**config.mk**
```make
export PLATFORM = ihp-sg13g2
export DESIGN_NAME = egd_bitstream_buffer
export DESIGN_NICKNAME = d
export VERILOG_FILES = /design/src/rtl/egd_pkg.sv /design/src/rtl/egd_shift_merge.sv /design/src/rtl/egd_bitstream_buffer.sv
export SDC_FILE = /design/constraint.sdc
export NUM_CORES = 1
export LEC_CHECK = 0
export ABC_CLOCK_PERIOD_IN_PS = 1700
export BUFFER_PORTS_ARGS = -buffer_cell sg13g2_buf_4
export CORE_MARGIN = 24
export CORE_UTILIZATION = 61
export CTS_CLUSTER_SIZE = 4
export DETAILED_ROUTE_END_ITERATION = 12
export GPL_ROUTABILITY_DRIVEN = 0
export PLACE_DENSITY = 0.8
export SETUP_SLACK_MARGIN = 0.05
export SLEW_MARGIN = 20
export SYNTH_ARGS = -nofsm -noshare
export SYNTH_HDL_FRONTEND = slang
export SYNTH_SLANG_ARGS = --single-unit
```
**constraint.sdc**
```tcl
create_clock -name clk -period 1.7 [get_ports clk]
set_input_delay 0.085 -clock clk [delete_from_list [all_inputs] [get_ports clk]]
set_output_delay 0.085 -clock clk [all_outputs]
set_load 0.02 [all_outputs]
```
**src/rtl/egd_pkg.sv**
```systemverilog
// Shared constants for the Exp-Golomb bitstream input buffer.
package egd_pkg;

   localparam int unsigned EGD_IN_W        = 8;
   localparam int unsigned EGD_BUF_W       = 32;
   localparam int unsigned EGD_WIN_W       = 16;
   localparam int unsigned EGD_MAX_CONSUME = 16;
   localparam int unsigned EGD_CNT_W       = 16;
   localparam int unsigned EGD_LEN_W       = 5;
   localparam int unsigned FILL_W          = $clog2(EGD_BUF_W + 1);

endpackage

```
**src/rtl/egd_shift_merge.sv**
```systemverilog
// Combinational next-state datapath for the bitstream buffer: optional
// barrel left-shift by shamt, then an optional byte insert directly
// below the remaining valid bits.
//   buf_q/fill     : current left-justified contents and valid-bit count
//   shamt/do_shift : bits to drop from the top (caller guarantees legality)
//   in_data/do_insert : byte to append after the shift
//   next_buf/next_fill : resulting contents and count
module egd_shift_merge
   import egd_pkg::*;
#(
   parameter int unsigned IN_W  = EGD_IN_W,
   parameter int unsigned BUF_W = EGD_BUF_W,
   parameter int unsigned FW    = $clog2(BUF_W + 1)
) (
   input  logic [BUF_W-1:0]     buf_q,
   input  logic [FW-1:0]        fill,
   input  logic [EGD_LEN_W-1:0] shamt,
   input  logic                 do_shift,
   input  logic [IN_W-1:0]      in_data,
   input  logic                 do_insert,
   output logic [BUF_W-1:0]     next_buf,
   output logic [FW-1:0]        next_fill
);

   logic [BUF_W-1:0] shifted;
   logic [FW-1:0]    fill_s;
   logic [BUF_W-1:0] ins;

   // Shift stage; vacated low bits fill with zero, keeping the invariant.
   always_comb begin
      shifted = buf_q;
      fill_s  = fill;
      if (do_shift) begin
         shifted = buf_q << shamt;
         fill_s  = fill - FW'(shamt);
      end
   end

   // Insert stage; OR is safe because everything below fill_s is zero.
   always_comb begin
      ins       = {in_data, {(BUF_W - IN_W){1'b0}}} >> fill_s;
      next_buf  = shifted;
      next_fill = fill_s;
      if (do_insert) begin
         next_buf  = shifted | ins;
         next_fill = fill_s + FW'(IN_W);
      end
   end

endmodule

```
**src/rtl/egd_bitstream_buffer.sv**
```systemverilog
// Bit-aligned input buffer feeding the Exp-Golomb decoder core.
// Bytes arrive MSB-first over in_valid/in_ready; the decoder sees the
// next WIN_W stream bits on win_data and removes consume_len of them.
//   clk, rst         : clock, synchronous active-high reset
//   in_data/in_valid/in_ready : byte input handshake
//   flush            : discard buffered bits (statistics kept)
//   win_data/win_valid : next WIN_W bits, valid when fill >= WIN_W
//   consume/consume_len : decoder bit-removal strobe and count
//   fill_level       : valid bits held
//   underflow_err    : sticky illegal-consume flag
//   bits_consumed    : wrapping count of removed bits
module egd_bitstream_buffer
   import egd_pkg::*;
#(
   parameter int unsigned IN_W  = EGD_IN_W,
   parameter int unsigned BUF_W = EGD_BUF_W,
   parameter int unsigned WIN_W = EGD_WIN_W,
   parameter int unsigned CNT_W = EGD_CNT_W
) (
   input  logic                              clk,
   input  logic                              rst,
   input  logic [IN_W-1:0]                   in_data,
   input  logic                              in_valid,
   output logic                              in_ready,
   input  logic                              flush,
   output logic [WIN_W-1:0]                  win_data,
   output logic                              win_valid,
   input  logic                              consume,
   input  logic [EGD_LEN_W-1:0]              consume_len,
   output logic [$clog2(BUF_W + 1)-1:0]      fill_level,
   output logic                              underflow_err,
   output logic [CNT_W-1:0]                  bits_consumed
);

   localparam int unsigned FW = $clog2(BUF_W + 1);

   logic [BUF_W-1:0] buf_q;
   logic [FW-1:0]    fill_q;
   logic             err_q;
   logic [CNT_W-1:0] cnt_q;

   logic             accept;
   logic             legal_consume;
   logic             illegal_consume;
   logic [BUF_W-1:0] next_buf;
   logic [FW-1:0]    next_fill;

   // Window and status are straight views of the state registers.
   assign win_data      = buf_q[BUF_W-1 -: WIN_W];
   assign win_valid     = (fill_q >= FW'(WIN_W));
   assign fill_level    = fill_q;
   assign underflow_err = err_q;
   assign bits_consumed = cnt_q;

   // Room for a whole byte means fill <= BUF_W-IN_W, so inserts never overflow.
   assign in_ready = !rst && !flush && (fill_q <= FW'(BUF_W - IN_W));
   assign accept   = in_valid && in_ready;

   assign legal_consume   = consume && win_valid && (consume_len != '0) &&
                            (consume_len <= EGD_LEN_W'(EGD_MAX_CONSUME));
   assign illegal_consume = consume && !legal_consume;

   egd_shift_merge #(
      .IN_W  (IN_W),
      .BUF_W (BUF_W),
      .FW    (FW)
   ) u_shift_merge (
      .buf_q     (buf_q),
      .fill      (fill_q),
      .shamt     (consume_len),
      .do_shift  (legal_consume),
      .in_data   (in_data),
      .do_insert (accept),
      .next_buf  (next_buf),
      .next_fill (next_fill)
   );

   // State update: reset, then flush, then shift/insert.
   always_ff @(posedge clk) begin
      if (rst) begin
         buf_q  <= '0;
         fill_q <= '0;
         err_q  <= 1'b0;
         cnt_q  <= '0;
      end else if (flush) begin
         buf_q  <= '0;
         fill_q <= '0;
         err_q  <= 1'b0;
      end else begin
         buf_q  <= next_buf;
         fill_q <= next_fill;
         if (legal_consume) cnt_q <= cnt_q + CNT_W'(consume_len);
         if (illegal_consume) err_q <= 1'b1;
      end
   end

endmodule

```
==> results.py, run 1 <==
metrics = {
    "grt": {
        "grt_pass1_wl_um": 36500,
        "grt_pass1_vias": 5435,
        "antenna_found_initial": 0,
        "gr-total-overflow": 0,
        "grt.total_usage_pct": 10.8,
        "grt_max_degree": 9,
    },
    "timing": {
        "setup_ws_ns": -0.0510,
        "max_freq_mhz": 571,
        "period_minus_slack_ns": 1.75,
        "rsz0062_at_grt": "yes",
        "tightest_slew_ns": 0.367,
        "drv_fanout": 0,
        "finalCritPeriodShare_pct": 103,
        "relSlewSlack_pct": 85.3,
        "hold_viol_final": 0,
        "finalClockSkew_ns": 0.0125,
        "drv_slew": 0,
        "setup_viol_count_final": 20,
    },
    "clock_tree": {
        "root_buffer": "buf_4",
        "cts_inserted_buffers": 9,
        "cts.sinks": 55,
        "cts_tree": "done",
        "cts-htree-levels": 3,
        "cts_buffer_depth": 2,
        "insertion_delay_ns": 0.25,
        "clk_pin_slew_worst_paths_ns": 0.06,
    },
    "outcome": {
        "status": "finished, violations left",
        "violations": "setup timing",
    },
    "synthesis": {
        "syn_avg_cell_area_um2": 14.3,
        "yosys_warnings": 1,
        "muxShareOfSynthArea_pct": 19.5,
        "synth.top_cell.area_share_pct": 29.1,
        "synth_xor_area_share_pct": 3.76,
        "netlist_area_um2": 9270,
        "ys_seq_area_share_pct": 29.1,
        "ys_ff_latch": 55,
        "synthTopCellsByArea": "dfrbpq_1 29%, mux2_1 17%, nor2_1 5.2%",
        "ys_types": 37,
        "synth_comb_area_leader": "simple AND/OR/NAND/NOR gates",
        "synth_compound_area_share_pct": 17.0,
        "synth-simple-area-share_pct": 22.5,
        "yosys.area.top_type": "dfrbpq_1",
        "syn_inst": 646,
    },
    "floorplanning": {
        "dieArea_um2": 29300,
        "core_area_um2": 14400,
        "dieHeight_um": 171,
        "row_count": 31,
        "nWellTaps": 0,
        "start_util_pct": 64.4,
        "fp.dieW_um": 171,
        "ios": 59,
    },
    "power": {
        "seq_power_share_pct": 67.0,
        "leakage_nw": 265,
        "swShare_pct": 18.6,
        "p_per_area_nw_per_um2": 227,
        "ir_worst_vdd_uv": 8260,
        "p_comb_share_pct": 11.8,
        "p_sw_w": 0.000484,
        "intPower_w": 0.00212,
        "clock_power_share_pct": 21.1,
    },
    "critical_path": {
        "cp_slowest_cell": "dfrbpq_2",
        "cp_max_fo": 7,
        "required_ns": 1.82,
        "critPathKind": "reg -> reg",
        "cp-start-kind": "register",
        "cpMostUsedCell": "o21ai_1",
        "r2r_cells": 11,
        "r2r-end": "buf_q[19]$_SDFF_PP0_",
        "critical_path.endpoint_type": "register",
        "critical_path.max_stage_delay_ns": 0.21,
        "cp_cell_sequence": "o21ai_1, buf_1, nor3_2, nor2_2, o21ai_1, buf_2, buf_1, a22oi_1, and2_1, o21ai_1, a21oi_1",
        "crit_arrival_ns": 1.87,
        "r2r_setup_slack_ns": -0.05,
        "reg2reg_from": "fill_level[5]$_SDFF_PP0_",
        "cp_top_family": "compound AO/OA/AOI/OAI gates",
        "cp_num_buf_inv": 3,
    },
    "routing": {
        "wl_metal2_um": 11800,
        "dr_wl_metal3_um": 9950,
        "routed_wl_um": 24500,
        "drc": 0,
        "ant_nets": 0,
        "avgViaCountPerCell": 6.95,
        "wl_per_cell_um": 28.9,
        "wl_metal4_um": 2690,
        "dr.first_iter.drc_count": 606,
        "num_vias": 5883,
        "dr.pass1.iters": 5,
    },
    "finish": {
        "drive_gt1_share_pct": 18.2,
        "final_common_cell": "buf_1",
        "layout_common_cells": "112 x buf_1, 83 x mux2_1, 71 x buf_4",
        "final_area_um2": 11500,
        "finish.utilization_pct": 79.8,
        "synthToLayoutAreaGrowth_pct": 23.9,
        "antenna_cells": 0,
        "stdcell_count": 847,
        "nNetsFinal": 860,
    },
    "place": {
        "place_inst": 784,
        "place_area_um2": 10700,
        "post-place-ws_ns": -0.0102,
        "port_buffers": 58,
        "hpwl_um": 19000,
    },
    "hold_path": {
        "hold_end": "bits_consumed[7]$_SDFFE_PP0P_",
        "hp-class": "in -> reg",
        "min_path_cells": 3,
        "worstHoldStart": "rst",
    },
    "flow_run": {
        "drv_cap": 0,
    },
}
[power by group through the flow]
| stage | Combinational (W) | Clock [W] | Sequential (W) |
|---|---|---|---|
| after floorplan | 0.000200 | 0 | 0.00178 |
| after detailed placement | 0.000281 | 0 | 0.00178 |
| after CTS | 0.000287 | 0.000562 | 0.00175 |
| after global placement | 0.000274 | 0 | 0.00178 |
| after global routing | 0.000330 | 0.000610 | 0.00175 |
| final | 0.000309 | 0.000552 | 0.00175 |
[worst max-delay path by stage]
stage / startpoint / to / slack (ns) / depth (start not counted)
after detailed placement: fill_level[4]$_SDFF_PP0_ / buf_q[22]$_SDFF_PP0_ / -0.01 / 10
final: fill_level[5]$_SDFF_PP0_ / buf_q[19]$_SDFF_PP0_ / -0.05 / 11
after CTS: fill_level[5]$_SDFF_PP0_ / bits_consumed[8]$_SDFFE_PP0P_ / 0.04 / 11
after global routing: fill_level[5]$_SDFF_PP0_ / buf_q[28]$_SDFF_PP0_ / -0.12 / 10
after floorplan: fill_level[4]$_SDFF_PP0_ / buf_q[0]$_SDFF_PP0_ / 0.07 / 12
after global placement: consume_len[3] / buf_q[17]$_SDFF_PP0_ / -0.002 / 11
[flip-flops by register name (all words and copies together), names as in the netlist]
signal         flops
underflow_err      1
fill_level         6
buf_q             32
bits_consumed     16
[worst register-to-register path: stages (launching register included)]
cell      delay [ns]
dfrbpq_2        0.21
o21ai_1         0.12
buf_1           0.11
nor3_2          0.19
nor2_2          0.10
o21ai_1         0.13
buf_2           0.16
buf_1           0.11
a22oi_1         0.11
and2_1          0.12
o21ai_1         0.17
a21oi_1         0.11
[per-layer routing]
| metal | part of all wire (%) | track usage [%] | vias up |
|---|---|---|---|
| Metal5 | 0.23 | 0 | - |
| Metal4 | 11 | 1.23 | 6 |
| Metal3 | 41 | 15.7 | 433 |
| Metal2 | 48 | 27.8 | 2745 |
| Metal1 | - | - | 2699 |
[cell type report]
class | count | area, um^2
clock buffer | 15 | 174
clock inverter | 1 | 5.44
fill | 570 | 2910
inverter | 22 | 120
multi-input combinational | 494 | 5970
sequential | 55 | 2700
tie | 55 | 399
timing repair buffer | 205 | 2110
[Yosys cell counts]
library cell / count
or2_1: 3
dfrbpq_1: 55
buf_2: 13
and3_1: 5
a21o_1: 6
or3_1: 5
nand2_2: 1
nand2_1: 31
and2_1: 25
or4_1: 4
xor2_1: 7
nor4_2: 1
mux2_1: 86
nand2b_1: 7
inv_1: 22
nor2_1: 66
nand4_1: 17
xnor2_1: 17
a22oi_1: 20
buf_8: 3
buf_1: 55
nor3_1: 20
a21oi_2: 4
nand3b_1: 3
and4_1: 8
tiehi: 1
o21ai_1: 49
buf_4: 3
mux4_1: 6
a21oi_1: 44
nor4_1: 2
mux2_2: 1
nor2b_1: 12
a221oi_1: 26
nand3_1: 13
nor3_2: 4
nor2_2: 1
[repair_timing]
action	4_1_cts	5_1_grt
resized for setup	22	48
endpoints found under the hold margin	2	0
setup buffers	11	35
hold buffers	1	0
endpoints found under the setup margin	27	45
pin swaps	14	56
[cells by family after synthesis]
kind of cell           count (synthesis)
AO/OA/AOI/OAI                        149
XOR/XNOR                              24
buffers and inverters                 96
flip-flops                            55
multiplexers                          93
other                                  1
AND/OR/NAND/NOR                      228
[per-stage QoR]
step                power (W)  setup TNS [ns]  hold WS [ns]
detailed placement    0.00206         -0.0177         0.230
global route          0.00269           -2.62         0.147
CTS                   0.00260               0         0.138
global placement      0.00205        -0.00197         0.229
floorplan             0.00198               0         0.280
finish                0.00261          -0.542         0.161
(Power assumes the default switching activity.)
==> run 2, diff against run 1 <==
Settings changed: CORE_ASPECT_RATIO from default to 1.4, SLEW_MARGIN 20 to 40.
==> results.py, run 2 (synthesis gave the netlist of run 1 again) <==
metrics = {
    "routing": {
        "dr.first_iter.drc_count": 715,
        "dr_wl_metal3_um": 9070,
        "drc": 0,
        "routed_wl_um": 23900,
        "avgViaCountPerCell": 6.89,
        "ant_nets": 0,
        "dr.pass1.iters": 5,
        "wl_per_cell_um": 28.8,
        "wl_metal2_um": 11500,
        "num_vias": 5717,
        "wl_metal4_um": 3220,
    },
    "finish": {
        "final_area_um2": 11400,
        "antenna_cells": 0,
        "finish.utilization_pct": 78.2,
        "synthToLayoutAreaGrowth_pct": 22.9,
        "largest_register_ffs": 32,
        "layout_common_cells": "99 x buf_1, 84 x mux2_1, 61 x nor2_1",
        "final_common_cell": "buf_1",
        "drive_gt1_share_pct": 18.4,
        "regMostFlops": "buf_q",
        "nNetsFinal": 843,
    },
    "critical_path": {
        "reg2reg_from": "fill_level[4]$_SDFF_PP0_",
        "cp_cell_sequence": "o21ai_1, buf_1, nor3_2, buf_2, o21ai_1, mux2_1, xor2_1, buf_8, and2_2, nand3_1, a21oi_1",
        "cp_max_fo": 8,
        "r2r_setup_slack_ns": 0.03,
        "r2r-end": "buf_q[28]$_SDFF_PP0_",
        "cp_slowest_cell": "dfrbpq_2",
        "critPathKind": "reg -> reg",
        "cp-start-kind": "register",
        "r2r_cells": 11,
        "critical_path.endpoint_type": "register",
        "critical_path.max_stage_delay_ns": 0.19,
        "crit_arrival_ns": 1.71,
        "required_ns": 1.75,
        "cpMostUsedCell": "o21ai_1",
    },
    "hold_path": {
        "hp-class": "in -> reg",
        "min_path_cells": 2,
        "worstHoldStart": "rst",
        "hold_end": "bits_consumed[15]$_SDFFE_PP0P_",
    },
    "timing": {
        "finalCritPeriodShare_pct": 98.0,
        "drv_fanout": 0,
        "whs_ns": 0.0555,
        "setup_viol_count_final": 0,
        "tightest_slew_ns": 0.309,
        "finalClockSkew_ns": 0.00463,
        "drv_slew": 0,
        "rsz0062_at_grt": "yes",
        "period_minus_slack_ns": 1.67,
        "max_freq_mhz": 600,
        "hold_viol_final": 0,
        "relSlewSlack_pct": 87.7,
    },
    "clock_tree": {
        "cts_buffer_depth": 2,
        "cts_inserted_buffers": 9,
        "cts.sinks": 55,
        "hold_buffers": 0,
        "insertion_delay_ns": 0.18,
        "cts_tree": "done",
        "clk_pin_slew_worst_paths_ns": 0.03,
        "cts-htree-levels": 3,
        "root_buffer": "buf_8",
    },
    "flow_run": {
        "drv_cap": 0,
    },
    "outcome": {
        "status": "finished, final reports clean",
    },
    "floorplanning": {
        "start_util_pct": 63.6,
        "core_area_um2": 14600,
        "row_count": 37,
        "nWellTaps": 0,
        "fp.dieW_um": 152,
        "dieHeight_um": 194,
        "ios": 59,
        "dieArea_um2": 29500,
    },
    "grt": {
        "grt_pass1_vias": 5361,
        "grt_max_degree": 9,
        "gr-total-overflow": 0,
        "grt_pass1_wl_um": 36400,
        "antenna_found_initial": 0,
        "grt.total_usage_pct": 10.8,
    },
    "power": {
        "leakage_nw": 274,
        "p_per_area_nw_per_um2": 248,
        "power_w": 0.00283,
        "ir_worst_vdd_uv": 4890,
    },
    "place": {
        "port_buffers": 58,
        "place_area_um2": 10700,
        "hpwl_um": 19200,
    },
}
==> run 2: cell types whose count changed in the layout (fill, tap and decap cells not counted), moves of 3 or more <==
cell,before,now
and2_1,24,21
and2_2,1,4
buf_1,112,99
buf_4,71,59
buf_8,7,15
nand2_1,26,23
nand2_2,6,9
==> run 2: area by class of cell <==
cell class | count | area, um^2
Clock buffer | 15 | 256
Sequential cell | 55 | 2700
Clock inverter | 1 | 5.44
Inverter | 22 | 120
Fill cell | 636 | 3180
Timing Repair Buffer | 188 | 1950
Multi-Input combinational cell | 494 | 5970
Tie cell | 55 | 399
==> run 2: worst max-delay path by stage <==
stage,start,end,slack (ns),cells past startpoint
final,fill_level[4]$_SDFF_PP0_,buf_q[28]$_SDFF_PP0_,0.03,11
after global placement,fill_level[4]$_SDFF_PP0_,buf_q[21]$_SDFF_PP0_,-0.04,10
after detailed placement,fill_level[4]$_SDFF_PP0_,buf_q[21]$_SDFF_PP0_,-0.05,10
after floorplan,fill_level[4]$_SDFF_PP0_,buf_q[0]$_SDFF_PP0_,0.07,12
after global routing,fill_level[4]$_SDFF_PP0_,buf_q[3]$_SDFF_PP0_,-0.08,12
after CTS,fill_level[5]$_SDFF_PP0_,buf_q[18]$_SDFF_PP0_,0.05,10
==> run 2: per-stage QoR <==
step,setup TNS [ns],worst slack (ns),std cells
CTS,0,0.0464,807
global route,-0.695,-0.0765,830
detailed placement,-0.0904,-0.0488,788
floorplan,0,0.0661,700
finish,0,0.0339,830
global placement,-0.0704,-0.0389,788
==> run 2: where the power goes <==
| part | switching (W) | internal, W | total, W |
|---|---|---|---|
| logic | 0.000166 | 0.000140 | 0.000306 |
| clock network | 0.000329 | 0.000432 | 0.000761 |
| registers | 0.00000345 | 0.00176 | 0.00176 |
| total | 0.000498 | 0.00233 | 0.00283 |
==> run 2: critical path: cells and delay by family (launching register included) <==
family / cells / cell delay (ns)
flip-flops: 1 / 0.19
AND/OR/NAND/NOR: 3 / 0.33
XOR/XNOR: 1 / 0.18
AO/OA/AOI/OAI: 3 / 0.35
multiplexers: 1 / 0.14
buffers and inverters: 3 / 0.35
==> run 2: per-layer routing <==
metal | global-route usage, % | vias to the layer above | share of wire (%)
Metal2 | 29.8 | 2585 | 48
Metal5 | 0 | - | 0.15
Metal1 | - | 2665 | -
Metal4 | 1.51 | 9 | 13
Metal3 | 14.2 | 458 | 38
==> run 2: what timing repair did <==
| action | 4_1_cts | 5_1_grt |
|---|---|---|
| endpoints found under the setup margin | 13 | 40 |
| setup buffers | 3 | 23 |
| resized for setup | 7 | 45 |
| pin swaps | 4 | 55 |
==> run 3, diff against run 2 <==
Settings changed: SETUP_SLACK_MARGIN 0.05 to default.
==> results.py, run 3 (synthesis gave the netlist of run 1 again) <==
metrics = {
    "clock_tree": {
        "cts_tree": "done",
        "root_buffer": "buf_8",
        "cts.sinks": 55,
        "clk_pin_slew_worst_paths_ns": 0.03,
        "cts_inserted_buffers": 9,
        "insertion_delay_ns": 0.18,
        "cts_buffer_depth": 2,
        "hold_buffers": 0,
        "cts-htree-levels": 3,
    },
    "hold_path": {
        "min_path_cells": 2,
        "hp-class": "in -> reg",
    },
    "timing": {
        "period_minus_slack_ns": 1.70,
        "setup_viol_count_final": 1,
        "hold_viol_final": 0,
        "tightest_slew_ns": 0.281,
        "drv_fanout": 0,
        "setup_ws_ns": -0.000605,
        "finalCritPeriodShare_pct": 100,
        "rsz0062_at_grt": "yes",
        "max_freq_mhz": 588,
        "whs_ns": 0.0497,
        "tns_ns": -0.000605,
        "relSlewSlack_pct": 88.8,
        "finalClockSkew_ns": 0.00567,
        "drv_slew": 0,
    },
    "critical_path": {
        "cp_max_fo": 6,
        "r2r_cells": 11,
        "critPathKind": "reg -> reg",
        "crit_arrival_ns": 1.75,
        "critical_path.endpoint_type": "register",
        "cp-start-kind": "register",
        "required_ns": 1.74,
    },
    "finish": {
        "layout_common_cells": "86 x mux2_1, 82 x buf_1, 63 x nor2_1, 63 x buf_4, 55 x tiehi",
        "drive_gt1_share_pct": 16.7,
        "multiInputGateArea_um2": 5890,
        "regMostFlops": "buf_q",
        "final_common_cell": "mux2_1",
        "stdcell_count": 816,
        "nNetsFinal": 835,
        "antenna_cells": 0,
        "nFillCells": 653,
        "regArea_um2": 2700,
        "final_area_um2": 11200,
        "largest_register_ffs": 32,
        "synthToLayoutAreaGrowth_pct": 21.1,
    },
    "grt": {
        "grt_pass1_wl_um": 35800,
        "antenna_found_initial": 0,
        "grt_pass1_vias": 5247,
        "grt.total_usage_pct": 10.6,
        "grt_max_degree": 9,
        "gr-total-overflow": 0,
    },
    "place": {
        "port_buffers": 58,
        "place_area_um2": 10700,
        "place_inst": 789,
        "post-place-ws_ns": -0.0365,
        "hpwl_um": 19100,
    },
    "floorplanning": {
        "dieHeight_um": 194,
        "nWellTaps": 0,
        "row_count": 37,
        "dieArea_um2": 29500,
        "start_util_pct": 63.6,
        "ios": 59,
        "fp.dieW_um": 152,
        "core_area_um2": 14600,
    },
    "outcome": {
        "status": "finished, violations left",
        "violations": "setup timing",
    },
    "routing": {
        "ant_nets": 0,
        "wl_per_cell_um": 29.1,
        "dr.pass1.iters": 5,
        "routed_wl_um": 23800,
        "drc": 0,
        "num_vias": 5711,
        "dr.first_iter.drc_count": 546,
        "avgViaCountPerCell": 7.00,
    },
    "power": {
        "swShare_pct": 17.4,
        "p_comb_share_pct": 10.7,
        "clock_power_share_pct": 25.6,
        "ir_worst_vdd_uv": 6320,
        "seq_power_share_pct": 63.6,
        "p_per_area_nw_per_um2": 246,
        "leakage_nw": 281,
        "p_sw_w": 0.000481,
        "intPower_w": 0.00228,
    },
    "flow_run": {
        "drv_cap": 0,
    },
}
run 3: changes by cell type in the layout (fill, tap and decap cells not counted), moves of 4 or more:
cell | previous run | this run
nand2_2 | 9 | 3
nand2_1 | 23 | 29
a21oi_1 | 35 | 41
a21oi_2 | 13 | 7
buf_4 | 59 | 63
buf_1 | 99 | 82
run 3: power by group through the flow:
stage | combinational (W) | sequential, W | clock (W)
2_1_floorplan | 0.000200 | 0.00178 | 0
3_3_place_gp | 0.000275 | 0.00178 | 0
3_5_place_dp | 0.000282 | 0.00178 | 0
4_1_cts | 0.000284 | 0.00176 | 0.000707
5_1_grt | 0.000318 | 0.00176 | 0.000754
6_report | 0.000297 | 0.00176 | 0.000708
run 3: final timing paths:
kind | startpoint | to | slack, ns
setup reg to reg | fill_level[4]$_SDFF_PP0_ | buf_q[19]$_SDFF_PP0_ | -0.0006
hold / removal | rst | bits_consumed[15]$_SDFFE_PP0P_ | 0.05
setup / recovery | fill_level[4]$_SDFF_PP0_ | buf_q[19]$_SDFF_PP0_ | -0.0006
hold reg to reg | underflow_err$_SDFFE_PP0P_ | underflow_err$_SDFFE_PP0P_ | 0.30
run 3: cell type report:
class / instances / share of cell area [%]
flip-flops and latches: 55 / 24.0
clock inverters: 1 / 0.0485
multi-input cells: 494 / 52.5
clock buffers: 9 / 1.89
repair buffers: 180 / 16.9
tie cells: 55 / 3.56
inverters: 22 / 1.07
run 3: worst max-delay path, cell delays in order (launching register included):
cell and delay (ns):
dfrbpq_2 0.19, o21ai_1 0.08, buf_2 0.13, o21ai_1 0.13
buf_1 0.13, nand3_1 0.15, nor3_1 0.23, o21ai_1 0.13
a21oi_1 0.12, buf_2 0.11, o21ai_1 0.08, a21oi_1 0.09
run 3: timing repair:
action,4_1_cts,5_1_grt
endpoints found under the setup margin,5,39
setup buffers,0,17
resized for setup,4,32
pin swaps,0,27
run 3: stage by stage:
stage / utilization (%) / power [W]
4_1_cts: 75.2 / 0.00275
3_3_place_gp: 73.6 / 0.00205
5_1_grt: 77.0 / 0.00283
6_report: 77.0 / 0.00276
2_1_floorplan: - / 0.00198
3_5_place_dp: 73.6 / 0.00206
run 3: layer usage:
| metal | share of wire [%] | up-vias | routed length [um] | global-route usage [%] |
|---|---|---|---|---|
| Metal5 | 0 | - | 0 | 0 |
| Metal4 | 12 | 0 | 2820 | 2.13 |
| Metal3 | 38 | 350 | 9000 | 13.7 |
| Metal2 | 50 | 2706 | 11900 | 29.1 |
| Metal1 | - | 2655 | - | - |
